<file path="src/rtl/program_counter_pkg.sv">
// Shared definitions for the program counter slice: default width, default
// reset address and the RUN/HALT state encoding.
package program_counter_pkg;

   localparam int          PC_WIDTH      = 16;
   localparam logic [15:0] PC_RESET_ADDR = 16'h0000;

   typedef enum logic [0:0] {
      PC_RUN  = 1'b0,
      PC_HALT = 1'b1
   } pc_state_t;

endpackage

</file>
<file path="src/rtl/pc_next_sel.sv">
// Next-address select for the program counter.
// Priority: clr > (stall or halted hold) > load > inc > hold.
module pc_next_sel
   import program_counter_pkg::*;
#(
   parameter int WIDTH = PC_WIDTH
) (
   input  logic [WIDTH-1:0] in,
   input  logic [WIDTH-1:0] inc_addr,
   input  logic [WIDTH-1:0] reset_addr,
   input  logic [WIDTH-1:0] cur_addr,
   input  logic             clr,
   input  logic             load,
   input  logic             inc,
   input  logic             stall,
   input  logic             halted,
   output logic [WIDTH-1:0] next
);

   // Priority mux chain; clr wins even over stall and HALT.
   always_comb begin
      next = cur_addr;
      if (clr) begin
         next = reset_addr;
      end else if (stall || halted) begin
         next = cur_addr;
      end else if (load) begin
         next = in;
      end else if (inc) begin
         next = inc_addr;
      end else begin
         next = cur_addr;
      end
   end

endmodule

</file>
<file path="src/rtl/program_counter.sv">
// Program counter with load / increment / clear / stall and an optional
// jump-to-self halt detector.
// Optional feature macro: PROGRAM_COUNTER_HALT_DETECT_EN enables the RUN/HALT
// FSM; when undefined, halted is tied low and a jump-to-self is a plain load.
module program_counter
   import program_counter_pkg::*;
#(
   parameter int               WIDTH      = PC_WIDTH,
   parameter logic [WIDTH-1:0] RESET_ADDR = WIDTH'(PC_RESET_ADDR)
) (
   input  logic             clk,
   input  logic             rst_n,
   input  logic [WIDTH-1:0] in,
   input  logic             load,
   input  logic             inc,
   input  logic             clr,
   input  logic             stall,
   output logic [WIDTH-1:0] out,
   output logic             halted
);

   logic [1:0]       rst_sync_r;
   logic             en_s;
   logic [WIDTH-1:0] out_r;
   logic [WIDTH-1:0] next_s;
   logic [WIDTH-1:0] inc_addr_s;
   logic             halted_s;

   // Reset release chain: asserts with rst_n, releases one stage per edge.
   always_ff @(posedge clk or negedge rst_n) begin
      if (!rst_n) begin
         rst_sync_r <= 2'b00;
      end else begin
         rst_sync_r <= {rst_sync_r[0], 1'b1};
      end
   end

   // Counting begins on the edge that releases the second stage, i.e. the
   // second rising edge after rst_n rises; the second stage keeps it sticky.
   assign en_s = rst_sync_r[0] | rst_sync_r[1];

   // Wrapping increment, no carry out.
   assign inc_addr_s = out_r + WIDTH'(1);

`ifdef PROGRAM_COUNTER_HALT_DETECT_EN
   pc_state_t state_r;
   pc_state_t state_next_s;
   logic      halted_r;

   // Next-state logic: an unstalled self-jump halts; only clr leaves HALT.
   always_comb begin
      state_next_s = state_r;
      case (state_r)
         PC_RUN: begin
            if (clr) begin
               state_next_s = PC_RUN;
            end else if (!stall && load && (in == out_r)) begin
               state_next_s = PC_HALT;
            end else begin
               state_next_s = PC_RUN;
            end
         end
         PC_HALT: begin
            if (clr) begin
               state_next_s = PC_RUN;
            end else begin
               state_next_s = PC_HALT;
            end
         end
         default: begin
            state_next_s = PC_RUN;
         end
      endcase
   end

   // State register and registered halted flag.
   always_ff @(posedge clk or negedge rst_n) begin
      if (!rst_n) begin
         state_r  <= PC_RUN;
         halted_r <= 1'b0;
      end else if (en_s) begin
         state_r  <= state_next_s;
         halted_r <= (state_next_s == PC_HALT);
      end else begin
         state_r  <= state_r;
         halted_r <= halted_r;
      end
   end

   assign halted_s = halted_r;
`else
   assign halted_s = 1'b0;
`endif

   pc_next_sel #(
      .WIDTH (WIDTH)
   ) u_next_sel (
      .in         (in),
      .inc_addr   (inc_addr_s),
      .reset_addr (RESET_ADDR),
      .cur_addr   (out_r),
      .clr        (clr),
      .load       (load),
      .inc        (inc),
      .stall      (stall),
      .halted     (halted_s),
      .next       (next_s)
   );

   // Address register; only updates once the reset release has completed.
   always_ff @(posedge clk or negedge rst_n) begin
      if (!rst_n) begin
         out_r <= RESET_ADDR;
      end else if (en_s) begin
         out_r <= next_s;
      end else begin
         out_r <= out_r;
      end
   end

   assign out    = out_r;
   assign halted = halted_s;

endmodule

</file>
<file path="config.mk">
export PLATFORM = asap7
export DESIGN_NAME = program_counter
export DESIGN_NICKNAME = d
export VERILOG_FILES = /design/src/rtl/program_counter_pkg.sv /design/src/rtl/pc_next_sel.sv /design/src/rtl/program_counter.sv
export SDC_FILE = /design/constraint.sdc
export NUM_CORES = 1
export LEC_CHECK = 0
export ABC_AREA = 1
export BUFFER_PORTS_ARGS = -buffer_cell BUFx2_ASAP7_75t_R
export CAP_MARGIN = 10
export CORE_AREA = 1 1 7.8 8
export CORNER = TC
export DETAILED_ROUTE_END_ITERATION = 8
export DIE_AREA = 0 0 8.8 9
export PLACE_DENSITY_LB_ADDON = 0.15
export SYNTH_ARGS = -nofsm -noshare
export SYNTH_HDL_FRONTEND = slang
export SYNTH_SLANG_ARGS = --single-unit
</file>
<file path="constraint.sdc">
# times in ps, capacitances in fF
create_clock -name clk -period 270 [get_ports clk]
set_input_delay 54 -clock clk [delete_from_list [all_inputs] [get_ports clk]]
set_output_delay 54 -clock clk [all_outputs]
set_load 10 [all_outputs]
</file>
==> flow_metrics.py, run 1 <==
metrics = {
    "global_routing": {
        "grt_pass1_vias": 1598,
        "grt_max_degree": 19,
        "track_usage_pct": 7.13,
        "grt_pass1_wl_microns": 716,
        "grt_overflow_total": 0,
    },
    "routing": {
        "firstDrtPassIters": 4,
        "post-route-drc-count": 0,
        "viasPerCell": 5.74,
        "via_count": 1664,
        "postRouteAntennaNets": 0,
        "drt_wl_total_microns": 427,
        "drt_iter0_markers": 42,
        "post_drt_wl_per_cell_microns": 1.47,
    },
    "sta": {
        "period_needed_ps": 262,
        "worst_clock_skew_ps": 3.91,
        "slew_viol_final": 0,
        "relSlewSlack_pct": 73.5,
        "fmax_mhz": 3820,
        "finalSetupViolCount": 0,
        "hold_viol_final": 0,
        "fin_setup_tns_ps": 0,
        "finalCritPeriodShare_pct": 96.9,
        "hold_ws_ps": 13.0,
        "grt_setup_unrepaired": "false",
        "tightest_slew_ps": 84.9,
    },
    "critical_path": {
        "crit_path_start_kind": "flop",
        "criticalPathCategory": "flop to output port",
        "max_stage_delay_ps": 82,
        "slowest_stage": "DFFASRHQNx1",
        "worstSetupEndpointType": "output port",
        "crit_fanout": 4,
        "required_ps": 216,
        "worstPathArrival_ps": 208,
        "worstPathCellList": "INVx1 > BUFx2",
    },
    "power": {
        "p_clk_share_pct": 24.5,
        "cellLeakagePower_nw": 18.9,
        "switching_share_pct": 45.4,
        "powerDensity_nw_per_um2": 7240,
        "p_int_uw": 109,
        "peakVddDrop_v": 0.00198,
        "p_seq_share_pct": 34.4,
        "comb_power_share_pct": 41.0,
        "p_sw_uw": 90.8,
    },
    "clock_network": {
        "clk_path_buf_depth": 2,
        "path_clk_slew_ps": 33,
        "cts.htree.levels": 1,
        "cts_tree": "built",
        "cts_root_buf": "BUFx2",
        "cts-hold-fix-buffers": 0,
        "clock_sinks": 18,
        "postCtsSetupRepairBufs": 0,
        "clock_latency_ps": 46,
        "numCtsBuffers": 3,
        "ctsResizeCount": 0,
    },
    "placed_design": {
        "gp_congestion": 0.490,
        "port-buffer-count": 37,
        "dp.final_hpwl_microns": 348,
    },
    "yosys": {
        "ys_types": 23,
        "syn_area_per_cell_sq_um": 0.125,
        "synth_seq_cells": 18,
        "syn-instance-count": 179,
        "syn-cell-area_sq_um": 22.4,
        "synth_warnings": 1,
        "ys_seq_area_share_pct": 30.4,
    },
    "cells_and_area": {
        "diodes": 0,
        "layout_common_cells": "OAI21x1 (45), BUFx2 (40), INVx1 (26)",
        "final_nets": 263,
        "syn2layout_area_growth_pct": 23.0,
        "final_common_cell": "OAI21x1",
        "layout-drive-gt1-share_pct": 28.3,
    },
    "job": {
        "drv_cap": 0,
    },
    "floorplanning": {
        "rows": 25,
        "start_util_pct": 49.2,
        "ioPinCount": 39,
        "dieArea_sq_um": 79.2,
        "die_y_microns": 9,
        "coreArea_sq_um": 45.6,
        "die_w_microns": 8.80,
    },
    "status": {
        "status": "finished, final reports clean",
    },
    "worst_hold_path": {
        "hp-class": "input pin to asynchronous set/reset pin",
    },
}
[synthesized netlist by cell type]
cell	n	share of area, %
NAND3x1	4	2.9
AOI21x1	9	4.7
BUFx4	1	0.46
BUFx6f	1	0.65
BUFx2	5	1.6
OAI22x1	4	2.6
OAI21x1	45	23
NOR2x1	25	9.8
NOR3x1	1	0.72
OR4x1	1	0.46
TIEHIx1	1	0.20
INVx2	1	0.26
BUFx12f	2	2.3
OA21x2	7	3.2
INVx1	26	5.1
DFFASRHQNx1	18	30
AO21x1	1	0.39
AND2x2	6	2.3
AND3x1	1	0.39
TIELOx1	1	0.20
NOR2x2	1	0.65
NAND2x1	17	6.6
XOR2x2	1	0.72
[cell families (layout without fill, tap and decap cells)]
group	Yosys count	after routing	synth area share [%]
AO/OA/AOI/OAI	66	66	34.3
XOR/XNOR	1	1	0.715
buffers and inverters	36	79	10.4
flip-flops	18	18	30.4
other	2	20	0.390
AND/OR/NAND/NOR	56	56	23.8
[per-stage QoR]
stage               total power [mW]  instance area (sq um)  worst slack, ps  util (%)  std cells
global route                   0.208                   27.6             2.32      60.5        290
global placement               0.151                   26.9             23.6      59.1        283
finish                         0.200                   27.6             8.27      60.5        290
CTS                            0.200                   27.3             3.87      60.0        287
floorplan                      0.135                   23.2             25.0         -        197
detailed placement             0.152                   26.9             22.1      59.1        283
[flip-flops by register name (all words and copies together) (netlist names)]
register / flops
rst_sync_r: 2
out: 16
[cell type report]
class | count | area [sq um]
clock buffers | 4 | 0.394
repair buffers | 48 | 3.66
fillers | 282 | 18.0
tie cells | 20 | 0.875
inverters | 27 | 1.20
multi-input cells | 123 | 13.2
well taps | 50 | 1.46
flip-flops and latches | 18 | 6.82
[critical path, delay by kind of cell, from the launching register on]
| kind | cells | cell delay, ps |
|---|---|---|
| buffers and inverters | 2 | 78 |
| flip-flops | 1 | 82 |
[power groups by stage]
| stage | Combinational [mW] | Sequential (mW) | Clock, mW |
|---|---|---|---|
| floorplan | 0.0650 | 0.0698 | 0 |
| global placement | 0.0805 | 0.0708 | 0 |
| detailed placement | 0.0808 | 0.0709 | 0 |
| CTS | 0.0809 | 0.0690 | 0.0504 |
| global route | 0.0856 | 0.0694 | 0.0530 |
| finish | 0.0820 | 0.0688 | 0.0490 |
[final timing paths]
kind	from	to	slack [ps]	cells after the start
max in group asynchronous	rst_n	out[10]	233	1
worst max-delay path	out[6]	out[6]	8	2
worst max register to register	out[1]	out[8]	20	6
min in group clk	in[4]	out[4]	24	3
worst min-delay path	rst_n	out[3]	13	1
worst min register to register	rst_sync_r[0]	rst_sync_r[1]	53	1
[layer usage]
layer / GRT usage, % / wire length, microns
M7: 0 / 0
M6: 0 / 0
M5: 1.91 / 14
M4: 2.34 / 44
M3: 13.1 / 189
M2: 17.4 / 178
No activity file was read; power rests on OpenSTA's default activity.
==> inputs of run 2 (changes only) <==
- GPL_TIMING_DRIVEN: default -> 0
==> flow_metrics.py, run 2 (synthesis results as in run 1) <==
metrics = {
    "status": {
        "status": "finished, final reports clean",
    },
    "clock_network": {
        "cts_tree": "built",
        "clk_path_buf_depth": 2,
        "cts-hold-fix-buffers": 0,
        "path_clk_slew_ps": 32,
        "numCtsBuffers": 3,
        "cts.htree.levels": 1,
        "ctsResizeCount": 0,
        "clock_sinks": 18,
        "clock_latency_ps": 45,
        "cts_root_buf": "BUFx2",
    },
    "floorplanning": {
        "die_w_microns": 8.80,
        "coreArea_sq_um": 45.6,
        "die_y_microns": 9,
        "start_util_pct": 49.2,
        "ioPinCount": 39,
        "rows": 25,
        "dieArea_sq_um": 79.2,
    },
    "worst_hold_path": {
        "hp-class": "input pin to asynchronous set/reset pin",
    },
    "sta": {
        "hold_viol_final": 0,
        "period_needed_ps": 258,
        "slew_viol_final": 0,
        "fin_setup_tns_ps": 0,
        "finalCritPeriodShare_pct": 95.4,
        "tightest_slew_ps": 82.1,
        "grt_setup_unrepaired": "false",
        "setup_slack_ps": 12.4,
        "fmax_mhz": 3880,
        "relSlewSlack_pct": 74.3,
        "finalSetupViolCount": 0,
        "worst_clock_skew_ps": 4.27,
    },
    "global_routing": {
        "grt_overflow_total": 0,
        "grt_max_degree": 19,
        "grt_pass1_vias": 1646,
        "track_usage_pct": 7.21,
        "grt_pass1_wl_microns": 718,
    },
    "routing": {
        "drt_wl_total_microns": 435,
        "post_drt_wl_per_cell_microns": 1.51,
        "firstDrtPassIters": 2,
        "postRouteAntennaNets": 0,
        "viasPerCell": 5.86,
        "via_count": 1693,
        "post-route-drc-count": 0,
        "drt_iter0_markers": 36,
    },
    "power": {
        "peakVddDrop_v": 0.00177,
        "cellLeakagePower_nw": 19.5,
        "powerDensity_nw_per_um2": 6790,
    },
    "critical_path": {
        "crit_path_start_kind": "flop",
        "crit_fanout": 4,
        "r2r_slack_ps": 18,
        "worstPathArrival_ps": 204,
        "required_ps": 216,
        "worstSetupEndpointType": "output port",
        "criticalPathCategory": "flop to output port",
    },
    "cells_and_area": {
        "layout-drive-gt1-share_pct": 28.0,
        "n_fill_cell": 307,
        "final_nets": 263,
        "final_common_cell": "OAI21x1",
        "final_area_sq_um": 27.8,
        "diodes": 0,
        "syn2layout_area_growth_pct": 23.9,
        "largest_reg_flops": 16,
        "layout_common_cells": "OAI21x1 (45), BUFx2 (44), INVx1 (26)",
    },
    "placed_design": {
        "port-buffer-count": 36,
        "dp.final_hpwl_microns": 345,
        "place_area_sq_um": 27.3,
        "gp_congestion": 0.497,
        "place_ws_ps": 7.39,
    },
    "job": {
        "drv_cap": 0,
    },
}
==> run 2: changes by cell type in the layout (fill, tap and decap cells not counted) <==
cell and delta:
BUFx2 +4, BUFx12f +2, BUFx8 -1, BUFx4 +1, BUFx6f +1, BUFx3 -8
==> run 2: area by class of cell <==
type | instances | area [sq um] | share of cell area (%)
Clock buffer | 3 | 0.219 | 0.787
Tap cell | 50 | 1.46 | 5.25
Tie cell | 20 | 0.875 | 3.15
Sequential cell | 18 | 6.82 | 24.6
Timing Repair Buffer | 39 | 2.89 | 10.4
Buffer | 9 | 1.14 | 4.09
Inverter | 27 | 1.20 | 4.30
Multi-Input combinational cell | 123 | 13.2 | 47.5
==> run 2: per-layer routing <==
metal	vias up	global-route usage [%]	wire length, microns
M7	-	0	0
M4	23	2.19	38
M6	0	0	0
M5	0	2.53	19
M2	912	16.7	182
M1	677	-	-
M3	81	13.7	195
==> run 2: final timing paths <==
path                            endpoint          start  cells after the start
setup / recovery                  out[0]         out[0]                      3
max in group asynchronous         out[8]          rst_n                      1
min in group clk                  out[3]          in[3]                      3
hold reg to reg            rst_sync_r[1]  rst_sync_r[0]                      1
setup reg to reg                  out[8]         out[2]                      6
hold / removal                    out[3]          rst_n                      1
==> run 2: worst max-delay path, cell delays in order (launching register included) <==
cell and delay [ps]:
DFFASRHQNx1 82, BUFx3 31, INVx1 8, BUFx2 36
==> run 2: per-stage QoR <==
step / hold WS (ps) / utilization, % / power [mW] / std cells
2_1_floorplan: 32.8 / - / 0.135 / 197
3_3_place_gp: 54.8 / 59.9 / 0.153 / 283
3_5_place_dp: 55.7 / 59.9 / 0.153 / 283
4_1_cts: 12.2 / 60.4 / 0.188 / 286
5_1_grt: 10.9 / 61.0 / 0.195 / 289
6_report: 11.8 / 61.0 / 0.188 / 289
==> run 2: power breakdown <==
group	switching (mW)	leakage (nW)	total (mW)	internal (mW)
logic	0.0571	16.5	0.0840	0.0269
registers	0.00881	2.78	0.0687	0.0599
clock network	0.0242	0.205	0.0359	0.0116
total	0.0901	19.5	0.188	0.0984
==> run 2: timing repair <==
action | 4_1_cts | 5_1_grt
endpoints found under the hold margin | 0 | 0
setup buffers | 0 | 3
setup endpoints to repair | 0 | 1
==> inputs of run 3 (changes only) <==
- HOLD_SLACK_MARGIN: default -> 3.0
- MAX_ROUTING_LAYER: default -> M5
- PLACE_DENSITY: default -> 0.76
- PLACE_DENSITY_LB_ADDON: 0.15 -> default
==> flow_metrics.py, run 3 (synthesis results as in run 1) <==
metrics = {
    "clock_network": {
        "clock_sinks": 18,
        "clock_latency_ps": 45,
        "path_clk_slew_ps": 32,
        "clk_path_buf_depth": 2,
        "ctsResizeCount": 0,
        "cts_root_buf": "BUFx2",
        "cts.htree.levels": 1,
        "cts_tree": "built",
        "numCtsBuffers": 3,
    },
    "placed_design": {
        "port-buffer-count": 36,
        "dp.final_hpwl_microns": 346,
        "gp_congestion": 0.534,
    },
    "floorplanning": {
        "die_w_microns": 8.80,
        "coreArea_sq_um": 45.6,
        "start_util_pct": 49.2,
        "die_y_microns": 9,
        "dieArea_sq_um": 79.2,
        "ioPinCount": 39,
        "rows": 25,
    },
    "sta": {
        "grt_setup_unrepaired": "false",
        "finalCritPeriodShare_pct": 97.0,
        "tightest_slew_ps": 83.8,
        "slew_viol_final": 0,
        "period_needed_ps": 262,
        "hold_viol_final": 0,
        "relSlewSlack_pct": 73.8,
        "fmax_mhz": 3820,
        "finalSetupViolCount": 0,
        "worst_clock_skew_ps": 3.56,
        "fin_setup_tns_ps": 0,
    },
    "critical_path": {
        "crit_fanout": 4,
        "required_ps": 216,
        "crit_path_start_kind": "flop",
        "worstPathArrival_ps": 208,
        "worstSetupEndpointType": "output port",
        "criticalPathCategory": "flop to output port",
    },
    "cells_and_area": {
        "final_util_pct": 60.8,
        "layout-drive-gt1-share_pct": 27.7,
        "final_common_cell": "OAI21x1",
        "final_nets": 262,
        "diodes": 0,
        "n_fill_cell": 290,
        "syn2layout_area_growth_pct": 23.5,
        "layout_common_cells": "OAI21x1 (45), BUFx2 (44), INVx1 (26)",
        "largest_reg_flops": 16,
    },
    "global_routing": {
        "track_usage_pct": 9.49,
        "grt_overflow_total": 0,
        "grt_max_degree": 19,
        "grt_pass1_vias": 1659,
        "grt_pass1_wl_microns": 737,
    },
    "power": {
        "switching_share_pct": 48.0,
        "p_seq_share_pct": 36.5,
        "comb_power_share_pct": 44.2,
        "cellLeakagePower_nw": 19.3,
        "p_clk_share_pct": 19.3,
        "peakVddDrop_v": 0.00156,
        "powerDensity_nw_per_um2": 6800,
        "p_int_uw": 97.9,
        "p_sw_uw": 90.3,
    },
    "routing": {
        "drt_wl_total_microns": 432,
        "postRouteAntennaNets": 0,
        "wl_m4_microns": 26,
        "firstDrtPassIters": 2,
        "post-route-drc-count": 0,
        "top_layer_used": "M5",
        "post_drt_wl_per_cell_microns": 1.50,
        "via_count": 1704,
        "viasPerCell": 5.92,
        "wl_m3_microns": 203,
        "drt_iter0_markers": 32,
        "wl_m2_microns": 178,
    },
    "status": {
        "status": "finished, final reports clean",
    },
    "job": {
        "drv_cap": 0,
    },
    "worst_hold_path": {
        "hp-class": "input pin to asynchronous set/reset pin",
    },
}
run 3: cell types whose count changed in the layout (fill, tap and decap cells not counted), sizes merged:
cell  before  now
BUF       51   50
run 3: final cells by class:
type	instances	area, sq um	share of cell area, %
Tap cell	50	1.46	5.27
Clock buffer	3	0.219	0.790
Inverter	27	1.20	4.32
Buffer	9	1.14	4.11
Tie cell	20	0.875	3.16
Timing Repair Buffer	38	2.80	10.1
Multi-Input combinational cell	123	13.2	47.6
Sequential cell	18	6.82	24.6
run 3: per-layer routing:
| metal | global-route usage (%) | vias up |
|---|---|---|
| M1 | - | 675 |
| M2 | 17.1 | 922 |
| M6 | - | 0 |
| M4 | 1.46 | 26 |
| M3 | 14.2 | 81 |
| M5 | 2.76 | 0 |
| M7 | - | - |
run 3: final timing paths:
check                              start             to  slack [ps]  depth (start not counted)
hold reg to reg            rst_sync_r[0]  rst_sync_r[1]          54                          1
hold / removal                     rst_n        out[11]          13                          1
max in group asynchronous          rst_n  rst_sync_r[1]         234                          1
min in group clk                   in[3]         out[3]          24                          3
setup reg to reg                  out[0]         out[8]          16                          6
setup / recovery                  out[0]         out[0]           8                          3
run 3: worst max-delay path, cell delays in order (launching register included):
cell	delay, ps
DFFASRHQNx1	85
BUFx3	32
INVx1	9
BUFx2	36
run 3: power groups by stage:
stage,Sequential [mW],Clock [mW],Combinational [mW]
final,0.0687,0.0362,0.0832
after global routing,0.0693,0.0391,0.0867
after CTS,0.0690,0.0373,0.0822
after detailed placement,0.0708,0,0.0821
after global placement,0.0707,0,0.0817
after floorplan,0.0698,0,0.0650
run 3: stage by stage:
step / setup WS (ps) / cell area, sq um / hold slack, ps / instances / power (mW)
4_1_cts: 5.69 / 27.5 / 12.4 / 286 / 0.189
6_report: 8.02 / 27.7 / 13.1 / 288 / 0.188
3_3_place_gp: 9.89 / 27.3 / 54.9 / 283 / 0.152
3_5_place_dp: 8.74 / 27.3 / 55.7 / 283 / 0.153
5_1_grt: 2.59 / 27.7 / 12.8 / 288 / 0.195
2_1_floorplan: 25.0 / 23.2 / 32.8 / 197 / 0.135
run 3: what timing repair did:
| item | CTS | global route |
|---|---|---|
| setup buffers | 0 | 2 |
| endpoints found under the setup margin | 0 | 1 |
| hold buffers | 0 | 0 |
